The PDK used here is ASAP7 with modified .lib files: the timing, capacitance and power values were changed, while the .lef, .gds and wire RC files are unchanged. All results below are for the modified .lib, and differ from what the original PDK gives.

`src/rtl/victim_way_select_pkg.sv`:
```
// rtl/victim_way_select_pkg.sv - shared cache constants and victim FSM encoding
package victim_way_select_pkg;

  // Associativity shared by the tag array, controller and victim picker
  localparam int WAYS     = 4;
  localparam int WAY_BITS = 2;

  // Victim selection FSM encoding
  typedef enum logic [1:0] {
    ST_IDLE   = 2'd0,
    ST_SELECT = 2'd1,
    ST_HOLD   = 2'd2
  } victim_state_t;

endpackage

```
`src/rtl/victim_way_select_gray_counter.sv`:
```
// rtl/victim_way_select_gray_counter.sv - enable-gated gray-code counter
module gray_counter #(
  parameter int WIDTH = 3
) (
  input  logic             clk,
  input  logic             not_reset,
  input  logic             en,
  output logic [WIDTH-1:0] value
);

  logic [WIDTH-1:0] bin_q;

  // Binary count advances only when enabled; gray value is derived from it
  always_ff @(posedge clk or negedge not_reset) begin
    if (!not_reset) begin
      bin_q <= '0;
    end else if (en) begin
      bin_q <= bin_q + WIDTH'(1);
    end
  end

  assign value = bin_q ^ (bin_q >> 1);

endmodule

```
`src/rtl/victim_way_select.sv`:
```
// rtl/victim_way_select.sv - replacement way picker for set-associative misses
module victim_way_select
  import victim_way_select_pkg::*;
#(
  parameter int WAYS      = victim_way_select_pkg::WAYS,
  parameter int WAY_BITS  = victim_way_select_pkg::WAY_BITS,
  parameter int CNT_WIDTH = 3
) (
  input  logic                clk,
  input  logic                not_reset,
  input  logic                req,
  input  logic [WAYS-1:0]     valid_bits,
  input  logic [WAYS-1:0]     dirty_bits,
  input  logic                fill_done,
  output logic                busy,
  output logic                victim_ready,
  output logic [WAY_BITS-1:0] victim_way,
  output logic                victim_dirty
);

  victim_state_t       state_q;
  victim_state_t       state_d;
  logic [WAYS-1:0]     valid_q;
  logic [WAYS-1:0]     dirty_q;
  logic [CNT_WIDTH-1:0] gray_val;
  logic                cnt_en;
  logic [WAY_BITS-1:0] sel_way;
  logic                sel_dirty;
  logic                unused_gray_high;

  // Lowest-index way whose valid flag is clear (0 when the set is full)
  function automatic logic [WAY_BITS-1:0] lowest_invalid(input logic [WAYS-1:0] v);
    logic [WAY_BITS-1:0] idx;
    idx = '0;
    for (int i = WAYS - 1; i >= 0; i--) begin
      if (!v[i]) idx = i[WAY_BITS-1:0];
    end
    return idx;
  endfunction

  gray_counter #(
    .WIDTH(CNT_WIDTH)
  ) u_gray_counter (
    .clk      (clk),
    .not_reset(not_reset),
    .en       (cnt_en),
    .value    (gray_val)
  );

  // Only the low bits of the counter index a way; the rest just lengthen the period
  assign unused_gray_high = ^gray_val;

  // Next-state and victim choice; the counter is consumed only on a full set
  always_comb begin
    state_d   = state_q;
    cnt_en    = 1'b0;
    sel_way   = lowest_invalid(valid_q);
    sel_dirty = 1'b0;
    case (state_q)
      ST_IDLE: begin
        if (req) state_d = ST_SELECT;
      end
      ST_SELECT: begin
        state_d = ST_HOLD;
        if (&valid_q) begin
          sel_way   = gray_val[WAY_BITS-1:0];
          sel_dirty = dirty_q[sel_way];
          cnt_en    = 1'b1;
        end
      end
      ST_HOLD: begin
        if (fill_done) state_d = ST_IDLE;
      end
      default: state_d = ST_IDLE;
    endcase
  end

  // State, captured set flags and the registered victim decision
  always_ff @(posedge clk or negedge not_reset) begin
    if (!not_reset) begin
      state_q      <= ST_IDLE;
      valid_q      <= '0;
      dirty_q      <= '0;
      victim_way   <= '0;
      victim_dirty <= 1'b0;
    end else begin
      state_q <= state_d;
      if (state_q == ST_IDLE && req) begin
        valid_q <= valid_bits;
        dirty_q <= dirty_bits;
      end
      if (state_q == ST_SELECT) begin
        victim_way   <= sel_way;
        victim_dirty <= sel_dirty;
      end
    end
  end

  assign busy         = (state_q != ST_IDLE);
  assign victim_ready = (state_q == ST_HOLD);

endmodule

```
`config.mk`:
```
export PLATFORM = asap7
export DESIGN_NAME = victim_way_select
export DESIGN_NICKNAME = d
export VERILOG_FILES = /design/src/rtl/victim_way_select_pkg.sv /design/src/rtl/victim_way_select_gray_counter.sv /design/src/rtl/victim_way_select.sv
export SDC_FILE = /design/constraint.sdc
export NUM_CORES = 1
export LEC_CHECK = 0
export ABC_AREA = 1
export BC_NLDM_LIB_FILES = /design/modified/asap7sc7p5t_AO_RVT_FF_nldm_211120.lib /design/modified/asap7sc7p5t_INVBUF_RVT_FF_nldm_220122.lib /design/modified/asap7sc7p5t_OA_RVT_FF_nldm_211120.lib /design/modified/asap7sc7p5t_SIMPLE_RVT_FF_nldm_211120.lib /design/modified/asap7sc7p5t_SEQ_RVT_FF_nldm_220123.lib
export BUFFER_PORTS_ARGS = -buffer_cell BUFx2_ASAP7_75t_R
export CAP_MARGIN = 10
export CORE_AREA = 1 1 6.5 6.7
export CORNER = BC
export CTS_CLUSTER_SIZE = 25
export DETAILED_ROUTE_END_ITERATION = 10
export DIE_AREA = 0 0 7.5 7.7
export GPL_TIMING_DRIVEN = 1
export PLACE_DENSITY = 0.78
export SLEW_MARGIN = 20
export SYNTH_ARGS = -nofsm -noshare
export SYNTH_HDL_FRONTEND = slang
export SYNTH_SLANG_ARGS = --single-unit
export TNS_END_PERCENT = 5
```
`constraint.sdc`:
```
# times in ps, capacitances in fF
create_clock -name clk -period 90 [get_ports clk]
set_input_delay 9 -clock clk [delete_from_list [all_inputs] [get_ports clk]]
set_output_delay 9 -clock clk [all_outputs]
set_load 3 [all_outputs]
```
`asap7_excerpts/config.mk`:
```
# From asap7/config.mk (excerpt)
# The design's config.mk overrides what is set with ?=.
export DONT_USE_CELLS          = *x1p*_ASAP7* *xp*_ASAP7*
export DONT_USE_CELLS          += SDF* ICG*
export IO_PLACER_H             ?= M4
export IO_PLACER_V             ?= M5
export PLACE_DENSITY ?= 0.60
export MIN_ROUTING_LAYER       ?= M2
export MIN_CLK_ROUTING_LAYER   ?= M4
export MAX_ROUTING_LAYER       ?= M7
```
`asap7_excerpts/tech.lef`:
```
# From asap7/lef/asap7_tech_1x_201209.lef (excerpt)
LAYER M2
  TYPE ROUTING ;
  DIRECTION HORIZONTAL ;
  WIDTH 0.018 ;
  PITCH 0.045 0.036 ;
END M2
LAYER M3
  TYPE ROUTING ;
  DIRECTION VERTICAL ;
  PITCH 0.036 ;
  WIDTH 0.018 ;
END M3
LAYER M4
  TYPE ROUTING ;
  DIRECTION HORIZONTAL ;
  PITCH 0.048 ;
  WIDTH 0.024 ;
END M4
LAYER M5
  TYPE ROUTING ;
  DIRECTION VERTICAL ;
  PITCH 0.048 ;
  WIDTH 0.024 ;
END M5
LAYER M6
  TYPE ROUTING ;
  DIRECTION HORIZONTAL ;
  PITCH 0.064 ;
  WIDTH 0.032 ;
END M6
LAYER M7
  TYPE ROUTING ;
  DIRECTION VERTICAL ;
  PITCH 0.064 ;
  WIDTH 0.032 ;
  TYPE ROUTING ;
  DIRECTION VERTICAL ;
END M7
# From asap7/lef/asap7sc7p5t_28_R_1x_220121a.lef (excerpt)
SITE asap7sc7p5t
  CLASS CORE ;
  SIZE 0.054 BY 0.270 ;
END asap7sc7p5t
```
`asap7_excerpts/setRC.tcl`:
```
# From asap7/setRC.tcl (excerpt)
# Resistance in kohm and capacitance in fF, per um of wire. Final timing uses extracted values instead.
set_layer_rc -layer M2 -resistance 4.62311E-02 -capacitance 1.84542E-01
set_layer_rc -layer M3 -resistance 3.63251E-02 -capacitance 1.53955E-01
set_layer_rc -layer M4 -resistance 2.03083E-02 -capacitance 1.89434E-01
set_layer_rc -layer M5 -resistance 1.93005E-02 -capacitance 1.71593E-01
set_layer_rc -layer M6 -resistance 1.18619E-02 -capacitance 1.76146E-01
set_layer_rc -layer M7 -resistance 1.25311E-02 -capacitance 1.47030E-01
set_wire_rc -signal -resistance 3.23151E-02 -capacitance 1.73323E-01
set_wire_rc -clock -resistance 5.13971E-02 -capacitance 1.44549E-01
```
`asap7_excerpts/modified/cells.lib`:
```
/* Modified .lib (not the original ASAP7 values) */
/* Excerpt of the modified library that the flow read. Cells: for some kinds of gate, the type with
   the most total area after synthesis of the first run. It also covers part of the worst setup path
   after synthesis of the first run. Some of that path's arcs have their delay table, with only the
   index points near the path's slews and loads. Where several tables fit an arc's edges, the
   slowest sets its delay; tables that set no delay on this path are left out. The other tables are
   samples, cut to their first index points. Units and nominal conditions, the same in each file,
   are given once. Other cells, attributes and tables are omitted. */
/* /design/modified/asap7sc7p5t_AO_RVT_FF_nldm_211120.lib (modified) */
library (asap7sc7p5t_AO_RVT_FF_nldm_211120) {
  delay_model : table_lookup;
  capacitive_load_unit (1,ff);
  leakage_power_unit : "1pW";
  time_unit : "1ps";
  voltage_unit : "1V";
  nom_voltage : 0.77;
  lu_table_template (delay_template_7x7_x1) {
    variable_1 : input_net_transition;
    variable_2 : total_output_net_capacitance;
  }
  power_lut_template (power_template_7x7_x1) {
    variable_1 : input_transition_time;
    variable_2 : total_output_net_capacitance;
  }
  cell (AO21x1_ASAP7_75t_R) {
    area : 0.08748;
    leakage_power () {
      value : 190.275;
    }
    pin (Y) {
      direction : output;
      function : "(A1 * A2) + (B)";
      max_capacitance : 46.08;
      timing () {
        related_pin : "A1";
        timing_sense : positive_unate;
        timing_type : combinational;
        cell_rise (delay_template_7x7_x1) {
          index_1 ("5, 10, 20");
          index_2 ("0.72, 1.44");
          values ( \
            "9.35218, 11.0775", \
            "10.0181, 11.7462", \
            "11.1206, 12.8803" \
          );
        }
      }
      internal_power () {
        related_pin : "B";
        when : "(!A1 * !A2)";
        rise_power (power_template_7x7_x1) {
          index_1 ("5, 10, 20");
          index_2 ("0.72, 1.44");
          values ( \
            "0.100896, 0.105643", \
            "0.0960514, 0.0999572", \
            "0.0932148, 0.0967553" \
          );
        }
      }
    }
    pin (A1) {
      direction : input;
      capacitance : 0.899012;
    }
    pin (A2) {
      direction : input;
      capacitance : 0.919551;
    }
    pin (B) {
      direction : input;
      capacitance : 0.919971;
    }
  }
}
/* /design/modified/asap7sc7p5t_INVBUF_RVT_FF_nldm_220122.lib (modified) */
library (asap7sc7p5t_INVBUF_RVT_FF_nldm_211120) {
  lu_table_template (delay_template_7x7_x1) {
    variable_1 : input_net_transition;
    variable_2 : total_output_net_capacitance;
  }
  cell (BUFx12f_ASAP7_75t_R) {
    area : 0.26244;
    leakage_power () {
      value : 735.823;
    }
    pin (Y) {
      direction : output;
      function : "A";
      max_capacitance : 368.64;
      timing () {
        related_pin : "A";
        timing_sense : positive_unate;
        timing_type : combinational;
        cell_rise (delay_template_7x7_x1) {
          index_1 ("5, 10, 20");
          index_2 ("5.76, 11.52");
          values ( \
            "6.70861, 7.76847", \
            "7.57536, 8.63288", \
            "8.99363, 10.0633" \
          );
        }
      }
    }
    pin (A) {
      direction : input;
      capacitance : 3.20015;
    }
  }
  cell (INVx1_ASAP7_75t_R) {
    area : 0.04374;
    leakage_power () {
      value : 79.2574;
    }
    pin (Y) {
      direction : output;
      function : "!A";
      max_capacitance : 46.08;
      timing () {
        related_pin : "A";
        timing_sense : negative_unate;
        timing_type : combinational;
        cell_rise (delay_template_7x7_x1) {
          index_1 ("20, 40, 80");
          index_2 ("2.88, 5.76, 11.52");
          values ( \
            "11.5735, 17.0481, 27.8724", \
            "15.4373, 22.0382, 33.0341", \
            "20.7799, 29.6664, 42.9793" \
          );
        }
      }
    }
    pin (A) {
      direction : input;
      capacitance : 0.984551;
    }
  }
  cell (INVx3_ASAP7_75t_R) {
    area : 0.0729;
    pin (Y) {
      direction : output;
      function : "!A";
      max_capacitance : 92.16;
      timing () {
        related_pin : "A";
        timing_sense : negative_unate;
        timing_type : combinational;
        cell_rise (delay_template_7x7_x1) {
          index_1 ("10, 20, 40");
          index_2 ("2.88, 5.76, 11.52");
          values ( \
            "5.21562, 7.16641, 10.9102", \
            "6.81892, 9.37793, 13.3474", \
            "9.11592, 12.5595, 17.7727" \
          );
        }
      }
    }
    pin (A) {
      direction : input;
      capacitance : 2.82161;
    }
  }
}
/* /design/modified/asap7sc7p5t_OA_RVT_FF_nldm_211120.lib (modified) */
library (asap7sc7p5t_OA_RVT_FF_nldm_211120) {
  lu_table_template (delay_template_7x7_x1) {
    variable_1 : input_net_transition;
    variable_2 : total_output_net_capacitance;
  }
  cell (OAI21x1_ASAP7_75t_R) {
    area : 0.11664;
    leakage_power () {
      value : 158.424;
    }
    pin (Y) {
      direction : output;
      function : "(!A1 * !A2) + (!B)";
      max_capacitance : 46.08;
      timing () {
        related_pin : "B";
        timing_sense : negative_unate;
        timing_type : combinational;
        when : "(!A1 * A2)";
        cell_rise (delay_template_7x7_x1) {
          index_1 ("5, 10");
          index_2 ("0.72, 1.44");
          values ( \
            "3.25102, 3.99179", \
            "4.15466, 5.0958" \
          );
        }
      }
    }
    pin (A1) {
      direction : input;
      capacitance : 1.82164;
    }
    pin (A2) {
      direction : input;
      capacitance : 1.58601;
    }
    pin (B) {
      direction : input;
      capacitance : 2.02697;
    }
  }
}
/* /design/modified/asap7sc7p5t_SIMPLE_RVT_FF_nldm_211120.lib (modified) */
library (asap7sc7p5t_SIMPLE_RVT_FF_nldm_250407) {
  lu_table_template (delay_template_7x7) {
    variable_1 : input_net_transition;
    variable_2 : total_output_net_capacitance;
  }
  power_lut_template (power_template_7x7) {
    variable_1 : input_transition_time;
    variable_2 : total_output_net_capacitance;
  }
  cell (AND3x1_ASAP7_75t_R) {
    area : 0.08748;
    cell_leakage_power : 135.413;
    leakage_power () {
      value : 135.413;
    }
    pin (Y) {
      direction : output;
      function : "(A * B * C)";
      max_capacitance : 46.08;
      timing () {
        related_pin : "A";
        timing_sense : positive_unate;
        timing_type : combinational;
        cell_rise (delay_template_7x7) {
          index_1 ("5, 10");
          index_2 ("0.72, 1.44, 2.88");
          values ( \
            "10.5827, 12.3027, 15.2396", \
            "11.4264, 13.1368, 16.0692" \
          );
        }
      }
    }
    pin (A) {
      direction : input;
      capacitance : 0.653322;
    }
    pin (B) {
      direction : input;
      capacitance : 0.612447;
    }
    pin (C) {
      direction : input;
      capacitance : 0.645417;
    }
  }
  cell (NAND2x2_ASAP7_75t_R) {
    area : 0.1458;
    cell_leakage_power : 357.815;
    leakage_power () {
      value : 357.815;
    }
    pin (Y) {
      direction : output;
      function : "(!A) + (!B)";
      max_capacitance : 92.16;
      timing () {
        related_pin : "A";
        timing_sense : negative_unate;
        timing_type : combinational;
        cell_rise (delay_template_7x7) {
          index_1 ("5, 10, 20");
          index_2 ("1.44, 2.88");
          values ( \
            "6.93201, 8.74788", \
            "8.41376, 10.2407", \
            "11.0027, 13.1894" \
          );
        }
      }
    }
    pin (A) {
      direction : input;
      capacitance : 2.12008;
    }
    pin (B) {
      direction : input;
      capacitance : 2.24398;
    }
  }
  cell (NOR2x1_ASAP7_75t_R) {
    area : 0.08748;
    cell_leakage_power : 60.0935;
    leakage_power () {
      value : 60.0935;
    }
    pin (Y) {
      direction : output;
      function : "(!A * !B)";
      max_capacitance : 46.08;
      internal_power () {
        related_pin : "B";
        rise_power (power_template_7x7) {
          index_1 ("5, 10");
          index_2 ("0.72, 1.44, 2.88");
          values ( \
            "0.472049, 0.482958, 0.491732", \
            "0.45992, 0.468967, 0.48089" \
          );
        }
      }
    }
    pin (A) {
      direction : input;
      capacitance : 1.40538;
    }
    pin (B) {
      direction : input;
      capacitance : 1.42441;
    }
  }
  cell (NOR2x2_ASAP7_75t_R) {
    area : 0.1458;
    pin (Y) {
      direction : output;
      function : "(!A * !B)";
      max_capacitance : 92.16;
      timing () {
        related_pin : "B";
        timing_sense : negative_unate;
        timing_type : combinational;
        cell_fall (delay_template_7x7) {
          index_1 ("10, 20");
          index_2 ("2.88, 5.76, 11.52");
          values ( \
            "4.5015, 6.22878, 9.57705", \
            "5.66097, 7.71593, 11.1127" \
          );
        }
      }
    }
    pin (A) {
      direction : input;
      capacitance : 2.71972;
    }
    pin (B) {
      direction : input;
      capacitance : 2.87229;
    }
  }
  cell (OR2x4_ASAP7_75t_R) {
    area : 0.11664;
    pin (Y) {
      direction : output;
      function : "(A) + (B)";
      max_capacitance : 184.32;
      timing () {
        related_pin : "B";
        timing_sense : positive_unate;
        timing_type : combinational;
        cell_fall (delay_template_7x7) {
          index_1 ("5, 10, 20");
          index_2 ("2.88, 5.76");
          values ( \
            "12.3566, 13.9092", \
            "13.1774, 14.7279", \
            "14.8769, 16.4228" \
          );
        }
      }
    }
    pin (A) {
      direction : input;
      capacitance : 0.739191;
    }
    pin (B) {
      direction : input;
      capacitance : 0.737781;
    }
  }
  cell (OR4x1_ASAP7_75t_R) {
    area : 0.10206;
    cell_leakage_power : 137.946;
    leakage_power () {
      value : 137.946;
    }
    pin (Y) {
      direction : output;
      function : "(A) + (B) + (C) + (D)";
      max_capacitance : 46.08;
    }
    pin (A) {
      direction : input;
      capacitance : 0.84744;
    }
    pin (B) {
      direction : input;
      capacitance : 0.791602;
    }
    pin (C) {
      direction : input;
      capacitance : 0.789911;
    }
    pin (D) {
      direction : input;
      capacitance : 0.813271;
    }
  }
  cell (TIEHIx1_ASAP7_75t_R) {
    area : 0.04374;
    cell_leakage_power : 1.45294;
    leakage_power () {
      value : 1.45294;
    }
    pin (H) {
      direction : output;
      function : "1";
    }
  }
  cell (XNOR2x2_ASAP7_75t_R) {
    area : 0.16038;
    cell_leakage_power : 376.651;
    leakage_power () {
      value : 376.651;
    }
    pin (Y) {
      direction : output;
      function : "(A * B) + (!A * !B)";
      max_capacitance : 92.16;
      timing () {
        related_pin : "A";
        timing_sense : non_unate;
        timing_type : combinational;
        cell_rise (delay_template_7x7) {
          index_1 ("5, 10, 20");
          index_2 ("1.44, 2.88");
          values ( \
            "10.575, 11.7314", \
            "11.1643, 12.3234", \
            "12.1956, 13.3532" \
          );
        }
      }
    }
    pin (A) {
      direction : input;
      capacitance : 1.20129;
    }
    pin (B) {
      direction : input;
      capacitance : 1.12592;
    }
  }
}
/* /design/modified/asap7sc7p5t_SEQ_RVT_FF_nldm_220123.lib (modified) */
library (asap7sc7p5t_SEQ_RVT_FF_nldm_220123) {
  lu_table_template (delay_template_7x7) {
    variable_1 : input_net_transition;
    variable_2 : total_output_net_capacitance;
  }
  power_lut_template (passive_power_template_7x1) {
    variable_1 : input_transition_time;
  }
  cell (DFFASRHQNx1_ASAP7_75t_R) {
    area : 0.37908;
    leakage_power () {
      value : 329.861;
    }
    pin (QN) {
      direction : output;
      function : "IQN";
      max_capacitance : 46.08;
      timing () {
        related_pin : "CLK";
        timing_sense : non_unate;
        timing_type : rising_edge;
        cell_fall (delay_template_7x7) {
          index_1 ("5, 10");
          index_2 ("2.88, 5.76, 11.52");
          values ( \
            "28.9891, 34.9617, 44.5939", \
            "29.9426, 35.9134, 45.5453" \
          );
        }
      }
    }
    pin (CLK) {
      direction : input;
      capacitance : 0.518247;
      internal_power () {
        when : "(!D * !RESETN * !SETN * !QN)";
        rise_power (passive_power_template_7x1) {
          index_1 ("5, 10");
          values ( \
            "0.25422, 0.250542" \
          );
        }
      }
    }
    pin (D) {
      direction : input;
      capacitance : 0.642132;
    }
    pin (RESETN) {
      direction : input;
      capacitance : 0.826996;
    }
    pin (SETN) {
      direction : input;
      capacitance : 1.19939;
    }
    ff (IQN,IQNN) {
      clear : "!SETN";
      clocked_on : "CLK";
      next_state : "!D";
      preset : "!RESETN";
    }
  }
}
```
The following results are with the modified .lib, not the original.
# Cells and area after synthesis of the first run, for the excerpt's cell types
synth_cells_by_type:
  columns: ["cell_type", "n", "total_area_um2"]
  rows:
  - ["DFFASRHQNx1", 16, 6.065]
  - ["NOR2x1", 17, 1.487]
  - ["AO21x1", 10, 0.875]
  - ["INVx1", 13, 0.569]
  - ["XNOR2x2", 3, 0.481]
  - ["OAI21x1", 3, 0.350]
  - ["NAND2x2", 2, 0.292]
  - ["NOR2x2", 2, 0.292]
  - ["BUFx12f", 1, 0.262]
  - ["OR4x1", 2, 0.204]
  - ["AND3x1", 2, 0.175]
  - ["OR2x4", 1, 0.117]
  - ["INVx3", 1, 0.073]
  - ["TIEHIx1", 1, 0.044]
  - ["types not in the excerpt (9)", 11, 1.385]
  - ["all cells", 85, 12.670]

# Worst setup path after synthesis of the first run, arc by arc
# Ideal clock, no wire load.
synth_launch:
  path_type: "flip-flop to flip-flop"
  launch_clock_arrival_ps: 0.0
synth_arcs:
  columns: ["cell_type", "pins", "edge_in_out", "input_slew_ps", "load_cap_fF", "arc_delay_ps"]
  rows:
  - ["DFFASRHQNx1", "CLK to QN", "rise to fall", 0.0, 5.02, 32.5]
  - ["INVx1", "A to Y", "fall to rise", 22.9, 3.72, 13.8]
  - ["NOR2x2", "B to Y", "rise to fall", 19.1, 7.12, 8.4]
  - ["INVx3", "A to Y", "fall to rise", 12.7, 4.05, 6.5]
  - ["NOR2x2", "A to Y", "rise to fall", 8.2, 7.49, 7.5]
  - ["OR2x4", "B to Y", "fall to fall", 11.3, 2.03, 12.9]
  - ["OAI21x1", "B to Y", "fall to rise", 5.2, 0.64, 3.2]
synth_path_end:
  t_arrival_ps: 84.8
  required_ps: 80.9
  path_slack_ps: -3.9

The following results are with the modified .lib, not the original.
==> metrics.yaml, run 1 <==
placement:
  routabilityCongestion: 0.477
  hpwlAfterDp_um: 155
  placedCellCount: 163
  io_buffers: 16
clocking:
  clockRootBuffer: "BUFx2"
  clkSinkCount: 16
  clk_latency_ps: 19
  clockBufferDepth: 2
  htreeDepth: 1
  cts_tree: "built"
  numCtsBuffers: 3
  cts-resized-gates: 0
  path_clk_slew_ps: 13
final_layout:
  drive_gt1_share_pct: 39.1
  n_antenna_cell: 0
  fillCellCount: 149
  areaGrowthSynthToFinish_pct: 35.7
  regArea_um2: 6.07
  multiInputGateArea_um2: 5.37
  stdcell_count: 178
  nNetsFinal: 151
timing:
  slew_headroom_pct: 92.3
  hold_slack_ps: 0.328
  rsz0062_at_grt: "no"
  setup_violations: 0
  fin_crit_ps: 88.0
  finalCritPeriodShare_pct: 97.8
  tightestPinTransition_ps: 24.7
  fmax_mhz: 11400
  hold_viol: 0
  final.setup.tns_ps: 0
  skew_ps: 1.64
  report.final.slew_viol_count: 0
route:
  totalWireLength_um: 197
  wl_per_cell_um: 1.11
  ant_nets: 0
  via_per_inst: 4.59
  dr_total_vias: 817
  drtPass1Iterations: 3
  drt-initial-drc-count: 4
  drc: 0
critical_path:
  crit_slowest_cell: "DFFASRHQNx1"
  critPathLaunchType: "flip-flop"
  crit_buf_inv: 2
  reg2reg_from: "state_q[0]"
  cp_top_family: "flip-flops"
  cp_cell_sequence: "BUFx3 -> NAND2x1 -> BUFx2"
  crit_start: "state_q[1]"
  r2r-end: "valid_q[2]"
  crit_fanout: 3
  max_stage_delay_ps: 32
  r2r_slack_ps: 3
  critPathRequiredTime_ps: 81
  cp.arrival_ps: 79
  cp-end-kind: "output port"
  reg2reg_depth: 4
  setup.worst_path.class: "flip-flop to output port"
power:
  ir_drop_v: 0.0255
  p_int_w: 0.000628
  p_switching_w: 0.000658
  p_per_area_mw_per_mm2: 74800
  p_leak_nw: 14.4
  switching_share_pct: 51.2
  p_clk_share_pct: 10.1
  seq_power_share_pct: 31.3
  pwr-share-comb_pct: 58.6
job:
  cap_violations: 0
floorplan:
  die_w_um: 7.50
  die_h_um: 7.70
  ios: 17
  coreArea_um2: 29.5
  initial_utilization_pct: 43.0
  die_area_um2: 57.8
  num_rows: 20
status:
  outcome: "complete, no violations"
yosys:
  ys_types: 23
  synthCells: 85
  yosys_warnings: 1
  ys_ff_latch: 16
  seq_area_frac_synth_pct: 47.9
  mappedNetlistArea_um2: 12.7
  syn_avg_cell_area_um2: 0.149
global_route:
  grt_pass1_vias: 868
  gr-total-overflow: 0
  grt_max_degree: 18
  grt_pass1_wl_um: 353
  grt_use_total_pct: 4.73
hold_path:
  hold_class: "input port to async pin"
stage by stage:
stage	worst slack [ps]	instance area, um2	total power (W)	utilization (%)
3_3_place_gp	7.71	16.1	0.00114	54.7
6_report	1.99	17.2	0.00129	58.4
5_1_grt	0.193	17.2	0.00133	58.4
4_1_cts	2.23	17.1	0.00129	58.1
3_5_place_dp	6.67	16.1	0.00115	54.7
2_1_floorplan	-0.558	13.3	0.000997	-
synth_stat cells (all sizes together):
cell,instances,area [um2]
AND3,2,0.175
AO21,11,0.977
AOI21,1,0.117
BUF,3,0.496
DFFASRHQN,16,6.07
INV,15,0.700
NAND2,3,0.379
NOR2,19,1.78
NOR3,2,0.321
OAI21,3,0.350
OAI22,1,0.146
OR2,1,0.117
OR4,2,0.204
TIEHI,1,0.0437
XNOR2,3,0.481
XOR2,2,0.321
metal layers:
metal / global-route usage, % / up-vias / wire [um] / part of all wire, %
M6: 0 / 0 / 0 / 0
M2: 9.48 / 420 / 71 / 36
M5: 2.00 / 0 / 9 / 4.6
M3: 9.85 / 37 / 97 / 49
M7: 0 / - / 0 / 0
M4: 1.77 / 10 / 18 / 9.1
M1: - / 350 / - / -
worst register-to-register path, stage delays in order (launching register included):
cell and delay [ps]:
DFFASRHQNx1 28, BUFx3 9, AND3x1 14, BUFx6f 11
AO21x2 17
registers in the layout (all words and copies together), names as in the netlist:
signal	count
dirty_q	4
state_q	2
u_gray_counter.bin_q	3
valid_q	4
victim_dirty	1
victim_way	2
cells by family after synthesis:
kind of cell / after synthesis / synth area share [%]
flip-flops: 16 / 47.9
AO/OA/AOI/OAI: 16 / 12.5
buffers and inverters: 18 / 9.44
XOR/XNOR: 5 / 6.33
AND/OR/NAND/NOR: 29 / 23.5
other: 1 / 0.345
cell type report:
class	instances	share of cell area [%]
Clock inverter	1	0.254
Clock buffer	3	1.27
Sequential cell	16	35.3
Multi-Input combinational cell	50	31.2
Tap cell	40	6.79
Inverter	15	4.16
Timing Repair Buffer	37	17.0
Tie cell	16	4.07
placed cells by master (no fill, tap or decap):
master | Yosys | final
AND3x1 | 2 | 2
AO21x1 | 10 | 10
AO21x2 | 1 | 1
AOI21x1 | 1 | 1
BUFx2 | 0 | 29
BUFx3 | 1 | 10
BUFx6f | 1 | 1
DFFASRHQNx1 | 16 | 16
INVx1 | 13 | 13
INVx2 | 1 | 2
INVx3 | 1 | 1
NAND2x1 | 1 | 1
NAND2x2 | 2 | 2
NOR2x1 | 17 | 17
NOR2x2 | 2 | 2
NOR3x1 | 2 | 2
OAI21x1 | 3 | 3
OAI22x1 | 1 | 1
OR2x4 | 1 | 1
OR4x1 | 2 | 2
TIEHIx1 | 1 | 16
XNOR2x2 | 3 | 3
XOR2x2 | 2 | 2
worst max-delay path by stage:
stage,endpoint,slack (ps),cells after the start
after floorplan,u_gray_counter.bin_q[2],-0.6,6
after global placement,u_gray_counter.bin_q[2],8,6
after detailed placement,u_gray_counter.bin_q[2],7,6
after CTS,busy,2,3
after global routing,victim_ready,0.2,4
final,busy,2,3
repair_timing:
| item | CTS | global route |
|---|---|---|
| endpoints found under the hold margin | 22 | 1 |
| setup buffers | 1 | 0 |
| endpoints found under the setup margin | 1 | 0 |
| hold buffers | 9 | 1 |
power by group through the flow:
stage / Clock (W) / Combinational [W] / Sequential (W)
6_report: 0.000130 / 0.000753 / 0.000402
5_1_grt: 0.000137 / 0.000788 / 0.000408
4_1_cts: 0.000132 / 0.000756 / 0.000404
3_5_place_dp: 0 / 0.000733 / 0.000413
3_3_place_gp: 0 / 0.000726 / 0.000410
2_1_floorplan: 0 / 0.000555 / 0.000442
(Power assumes the default switching activity.)
==> run 2, diff against run 1 <==
--- a/config.mk
+++ b/config.mk
@@ -5,17 +5,17 @@
 export SDC_FILE = /design/constraint.sdc
 export NUM_CORES = 1
 export LEC_CHECK = 0
-export ABC_AREA = 1
+export ABC_AREA = 0
 export BC_NLDM_LIB_FILES = /design/modified/asap7sc7p5t_AO_RVT_FF_nldm_211120.lib /design/modified/asap7sc7p5t_INVBUF_RVT_FF_nldm_220122.lib /design/modified/asap7sc7p5t_OA_RVT_FF_nldm_211120.lib /design/modified/asap7sc7p5t_SIMPLE_RVT_FF_nldm_211120.lib /design/modified/asap7sc7p5t_SEQ_RVT_FF_nldm_220123.lib
 export BUFFER_PORTS_ARGS = -buffer_cell BUFx2_ASAP7_75t_R
 export CAP_MARGIN = 10
-export CORE_AREA = 1 1 6.5 6.7
+export CORE_AREA = 1 1 6.4 6.6
 export CORNER = BC
 export CTS_CLUSTER_SIZE = 25
 export DETAILED_ROUTE_END_ITERATION = 10
-export DIE_AREA = 0 0 7.5 7.7
+export DIE_AREA = 0 0 7.4 7.6
 export GPL_TIMING_DRIVEN = 1
-export PLACE_DENSITY = 0.78
+export PLACE_DENSITY = 0.79
 export SLEW_MARGIN = 20
 export SYNTH_ARGS = -nofsm -noshare
 export SYNTH_HDL_FRONTEND = slang
The following results are with the modified .lib, not the original.
==> run 2 against run 1 <==
  * The run now ends with negative setup slack unresolved
  * First-iteration DRC count is 25% higher
  * Setup slack worse by 9.6 ps
  * Sequential share of layout area is 0.47 points lower
  * Hold slack better by 2.0 ps
  * Clock power is 11% lower
  * Critical path type is now flip-flop to flip-flop
==> metrics.yaml, run 2 <==
final_layout:
  areaGrowthSynthToFinish_pct: 41.9
  drive_gt1_share_pct: 44.6
  stdcell_count: 179
  nNetsFinal: 153
  top_regs: "dirty_q x4, valid_q x4, u_gray_counter.bin_q x3"
  mostFrequentLayoutCell: "BUFx2"
  n_antenna_cell: 0
  final_util_pct: 60.4
  final_cell_mix: "29 x BUFx2, 16 x DFFASRHQNx1, 16 x TIEHIx1"
clocking:
  cts_tree: "built"
  numCtsBuffers: 3
  path_clk_slew_ps: 11
  clkSinkCount: 16
  clk_latency_ps: 18
  cts_setup_buffers: 0
  clockRootBuffer: "BUFx2"
  clockBufferDepth: 2
  htreeDepth: 1
route:
  totalWireLength_um: 203
  dr_total_vias: 893
  drc: 0
  wl_per_cell_um: 1.13
  drtPass1Iterations: 2
  via_per_inst: 4.99
  ant_nets: 0
  drt-initial-drc-count: 5
critical_path:
  critPathRequiredTime_ps: 100
  critPathLaunchType: "flip-flop"
  cp_cell_sequence: "INVx3 -> NAND2x2 -> OR5x2 -> OA222x2 -> INVx2"
  crit_fanout: 5
  r2r-end: "victim_way[0]"
  setup.worst_path.class: "flip-flop to flip-flop"
  reg2reg_depth: 5
  crit_slowest_cell: "DFFASRHQNx1"
  reg2reg_from: "state_q[0]"
  r2r_slack_ps: -8
  max_stage_delay_ps: 32
  cp.arrival_ps: 108
  cp-end-kind: "flip-flop"
power:
  ir_drop_v: 0.0204
  p_leak_nw: 16.1
  p_per_area_mw_per_mm2: 69100
floorplan:
  die_w_um: 7.40
  die_area_um2: 56.2
  ios: 17
  num_rows: 20
  initial_utilization_pct: 42.5
  coreArea_um2: 28.9
  die_h_um: 7.60
status:
  outcome: "complete, but fails checks"
  violations: "negative setup slack"
yosys:
  synthCells: 83
  ys_async_sr_fraction_pct: 100
  yosys_warnings: 1
  synthTopCellsByCount: "16 x DFFASRHQNx1, 10 x INVx1, 9 x AO21x1, 9 x NOR2x1, 7 x AND3x1"
  ys_ff_latch: 16
  syn_avg_cell_area_um2: 0.148
  synth_top_area_share_pct: 49.4
  yosys.cell_count.top_type: "DFFASRHQNx1"
  seq_area_frac_synth_pct: 49.4
  netlist.top_cell.by_area: "DFFASRHQNx1"
  synth_ff_type: "DFFASRHQNx1"
  synth_area_leaders: "DFFASRHQNx1 49%, AO21x1 6.4%, NOR2x1 6.4%, AND3x1 5.0%, INVx1 3.6%"
  mappedNetlistArea_um2: 12.3
  ys_types: 28
hold_path:
  hold_class: "input port to async pin"
placement:
  routabilityCongestion: 0.457
  io_buffers: 16
  place_ws_ps: -6.09
  placedCellCount: 165
  hpwlAfterDp_um: 158
global_route:
  grt_use_total_pct: 4.85
  grt_pass1_wl_um: 339
  gr-total-overflow: 0
  grt_pass1_vias: 882
  grt_max_degree: 18
timing:
  slew_headroom_pct: 92.5
  hold_viol: 0
  tightestPinTransition_ps: 24.0
  finalCritPeriodShare_pct: 108
  final.setup.tns_ps: -39.0
  setup_violations: 12
  fin_crit_ps: 97.6
  skew_ps: 1.22
  report.final.slew_viol_count: 0
  worst_slack_ps: -7.57
  fmax_mhz: 10200
  rsz0062_at_grt: "yes"
job:
  cap_violations: 0
-- run 2: cell types whose count changed in the layout (fill, tap and decap cells not counted), moves of 4 or more --
cell,delta
BUFx3,+4
NOR2x1,-8
AND3x1,+5
INVx1,-4
-- run 2: layout make-up --
cell class,count,area [um2]
clock buffers,3,0.219
fillers,137,11.4
inverters,12,0.583
multi-input cells,50,5.28
flip-flops and latches,16,6.07
well taps,40,1.17
tie cells,16,0.700
repair buffers,42,3.41
-- run 2: cell families (layout without fill, tap and decap cells) --
logic type / count (synthesis) / count (layout) / synth area share (%)
buffers and inverters: 16 / 57 / 7.72
AOI/OAI and AO/OA: 16 / 16 / 13.3
and+or+nand+nor: 30 / 30 / 23.9
other: 1 / 16 / 0.356
DFF: 16 / 16 / 49.4
xor gates and xnor gates: 4 / 4 / 5.34
-- run 2: through the flow --
step	hold slack [ps]	instance area, um2	total power, W
floorplan	-1.48	12.9	0.000883
global placement	15.7	16.3	0.00104
detailed placement	15.5	16.3	0.00106
CTS	0.161	17.3	0.00121
global route	2.13	17.4	0.00125
finish	2.30	17.4	0.00120
-- run 2: power by group --
part           switching, W  leakage (nW)  internal [W]
Combinational      0.000386          12.9      0.000308
Sequential        0.0000955          3.04      0.000299
Clock             0.0000797         0.184     0.0000368
Total              0.000561          16.1      0.000644
-- run 2: critical path, delay by kind of cell, from the launching register on --
family,cells,cell delay [ps]
AO/OA/AOI/OAI,1,19
buffers and inverters,2,10
flip-flops,1,32
AND/OR/NAND/NOR,2,28
-- run 2: routing by layer --
| metal | up-vias | GRT usage [%] | wire length, um |
|---|---|---|---|
| M1 | 369 | - | - |
| M2 | 476 | 8.95 | 66 |
| M3 | 37 | 10.2 | 108 |
| M4 | 11 | 1.17 | 14 |
| M5 | 0 | 3.29 | 13 |
| M6 | 0 | 0 | 0 |
| M7 | - | 0 | 0 |
-- run 2: worst max path at each step --
stage                from            end  slack (ps)  depth (start not counted)
2_1_floorplan  state_q[0]  victim_way[0]         -10                          5
3_3_place_gp   state_q[0]  victim_way[0]          -5                          5
3_5_place_dp   state_q[0]  victim_way[0]          -6                          5
4_1_cts        state_q[0]  victim_way[0]          -7                          5
5_1_grt        state_q[0]  victim_way[0]          -9                          5
6_report       state_q[0]  victim_way[0]          -8                          5
-- run 2: timing repair --
action / in CTS / in global routing
endpoints found under the hold margin: 22 / 2
pin swaps: 3 / 5
gates cloned: 0 / 0
hold buffers: 9 / 2
setup endpoints to repair: 8 / 14
resized for setup: 5 / 0
==> run 3, diff against run 2 <==
==> constraint.sdc (replaced) <==
# times in ps, capacitances in fF
create_clock -name clk -period 90 [get_ports clk]
set_input_delay 0 -clock clk [delete_from_list [all_inputs] [get_ports clk]]
set_output_delay 0 -clock clk [all_outputs]
set_load 3 [all_outputs]
The following results are with the modified .lib, not the original.
==> run 3 against run 2 <==
  * The run still ends with negative setup slack unresolved
  * Final cell count up 5.6%
  * Global-route usage rose by 0.12 points
  * Register-to-register slack hardly changed
  * Hold slack got worse by 1.5 ps
  * Sequential share of layout area is 1.1 points lower
  * Routed wire length decreased by 0.49%
  * Sequential power about the same
  * Largest power group unchanged
  * Highest routed layer unchanged
==> metrics.yaml, run 3 (synthesized netlist as in run 2, its figures left out) <==
final_layout:
  stdcell_count: 189
  areaGrowthSynthToFinish_pct: 46.7
  final_cell_mix: "40 x BUFx2, 16 x DFFASRHQNx1, 16 x TIEHIx1"
  drive_gt1_share_pct: 47.7
  nNetsFinal: 163
  top_regs: "dirty_q x4, valid_q x4, u_gray_counter.bin_q x3"
  n_antenna_cell: 0
  final_util_pct: 62.4
  mostFrequentLayoutCell: "BUFx2"
critical_path:
  critPathLaunchType: "flip-flop"
  setup.worst_path.class: "flip-flop to flip-flop"
  cp-end-kind: "flip-flop"
  reg2reg_from: "state_q[0]"
  crit_start: "state_q[0]"
  cp.arrival_ps: 108
  crit_fanout: 5
  critPathRequiredTime_ps: 100
route:
  totalWireLength_um: 202
  wl_per_cell_um: 1.07
  ant_nets: 0
  dr.max_layer_used: "M5"
  drc: 0
  via_per_inst: 4.87
  drtPass1Iterations: 2
  wl_m2_um: 66
  dr_wl_m4_um: 14
  wl_m3_um: 108
  dr_total_vias: 921
  drt-initial-drc-count: 12
floorplan:
  die_area_um2: 56.2
  die_h_um: 7.60
  initial_utilization_pct: 42.5
  ios: 17
  die_w_um: 7.40
  coreArea_um2: 28.9
  num_rows: 20
placement:
  place_ws_ps: -6.09
  routabilityCongestion: 0.457
  placedCellCount: 165
  hpwlAfterDp_um: 158
  io_buffers: 16
power:
  p_per_area_mw_per_mm2: 66000
  p_leak_nw: 16.4
  ir_drop_v: 0.0212
global_route:
  grt_pass1_vias: 945
  grt_use_total_pct: 4.96
  gr-total-overflow: 0
  grt_max_degree: 18
  grt_pass1_wl_um: 351
clocking:
  clockRootBuffer: "BUFx2"
  clk_latency_ps: 18
  numCtsBuffers: 3
  path_clk_slew_ps: 11
  htreeDepth: 1
  clockBufferDepth: 2
  cts_setup_buffers: 0
  cts_tree: "built"
  clkSinkCount: 16
timing:
  setup_violations: 6
  hold_viol: 0
  hold_slack_ps: 0.813
  tightestPinTransition_ps: 31.3
  fmax_mhz: 10300
  rsz0062_at_grt: "yes"
  final.setup.tns_ps: -28.8
  slew_headroom_pct: 90.2
  worst_slack_ps: -7.44
  skew_ps: 1.25
  fin_crit_ps: 97.4
  finalCritPeriodShare_pct: 108
  report.final.slew_viol_count: 0
hold_path:
  hold_start: "fill_done"
  hold_class: "input port to flip-flop"
status:
  violations: "negative setup slack"
  outcome: "complete, but fails checks"
job:
  cap_violations: 0
==> run 3: worst paths after layout <==
path                                           endpoint  depth (start not counted)  slack [ps]
worst max register to register            victim_way[0]                          5          -7
max in group asynchronous       u_gray_counter.bin_q[0]                          4          77
min in group asynchronous                    valid_q[0]                          4           2
worst max-delay path                      victim_way[0]                          5          -7
worst min-delay path                         state_q[1]                          4         0.8
worst min register to register            victim_way[1]                          1          26
==> run 3: area by class of cell <==
| type | count | area (um2) |
|---|---|---|
| sequential | 16 | 6.07 |
| fill | 144 | 10.9 |
| tap | 40 | 1.17 |
| multi-input combinational | 50 | 5.22 |
| clock buffer | 3 | 0.219 |
| timing repair buffer | 52 | 4.07 |
| tie | 16 | 0.700 |
| inverter | 12 | 0.569 |
==> run 3: where the power goes <==
part,total [W],internal [W],switching (W)
Combinational,0.000677,0.000299,0.000378
Clock,0.000116,0.0000368,0.0000796
Sequential,0.000394,0.000299,0.0000951
==> run 3: stage by stage <==
stage / total power, W / cell area (um2)
2_1_floorplan: 0.000883 / 12.9
3_3_place_gp: 0.00104 / 16.3
3_5_place_dp: 0.00106 / 16.3
4_1_cts: 0.00119 / 18.0
5_1_grt: 0.00123 / 18.0
6_report: 0.00119 / 18.0
==> run 3: layer usage <==
layer	track usage, %	vias to the layer above
M7	0	-
M6	0	0
M5	3.14	0
M4	1.32	11
M3	10.6	40
M2	9.08	481
M1	-	389
==> run 3: critical path, stage by stage, from the launching register on <==
cell and delay [ps]:
DFFASRHQNx1 32, INVx3 7, NAND2x2 6, OR5x2 22, OA222x2 19, INVx2 3
==> run 3: timing repair <==
action / 4_1_cts / 5_1_grt
endpoints found under the hold margin: 26 / 0
gates resized for setup: 0 / 0
hold buffers: 21 / 0
pin swaps: 3 / 4
endpoints found under the setup margin: 7 / 12
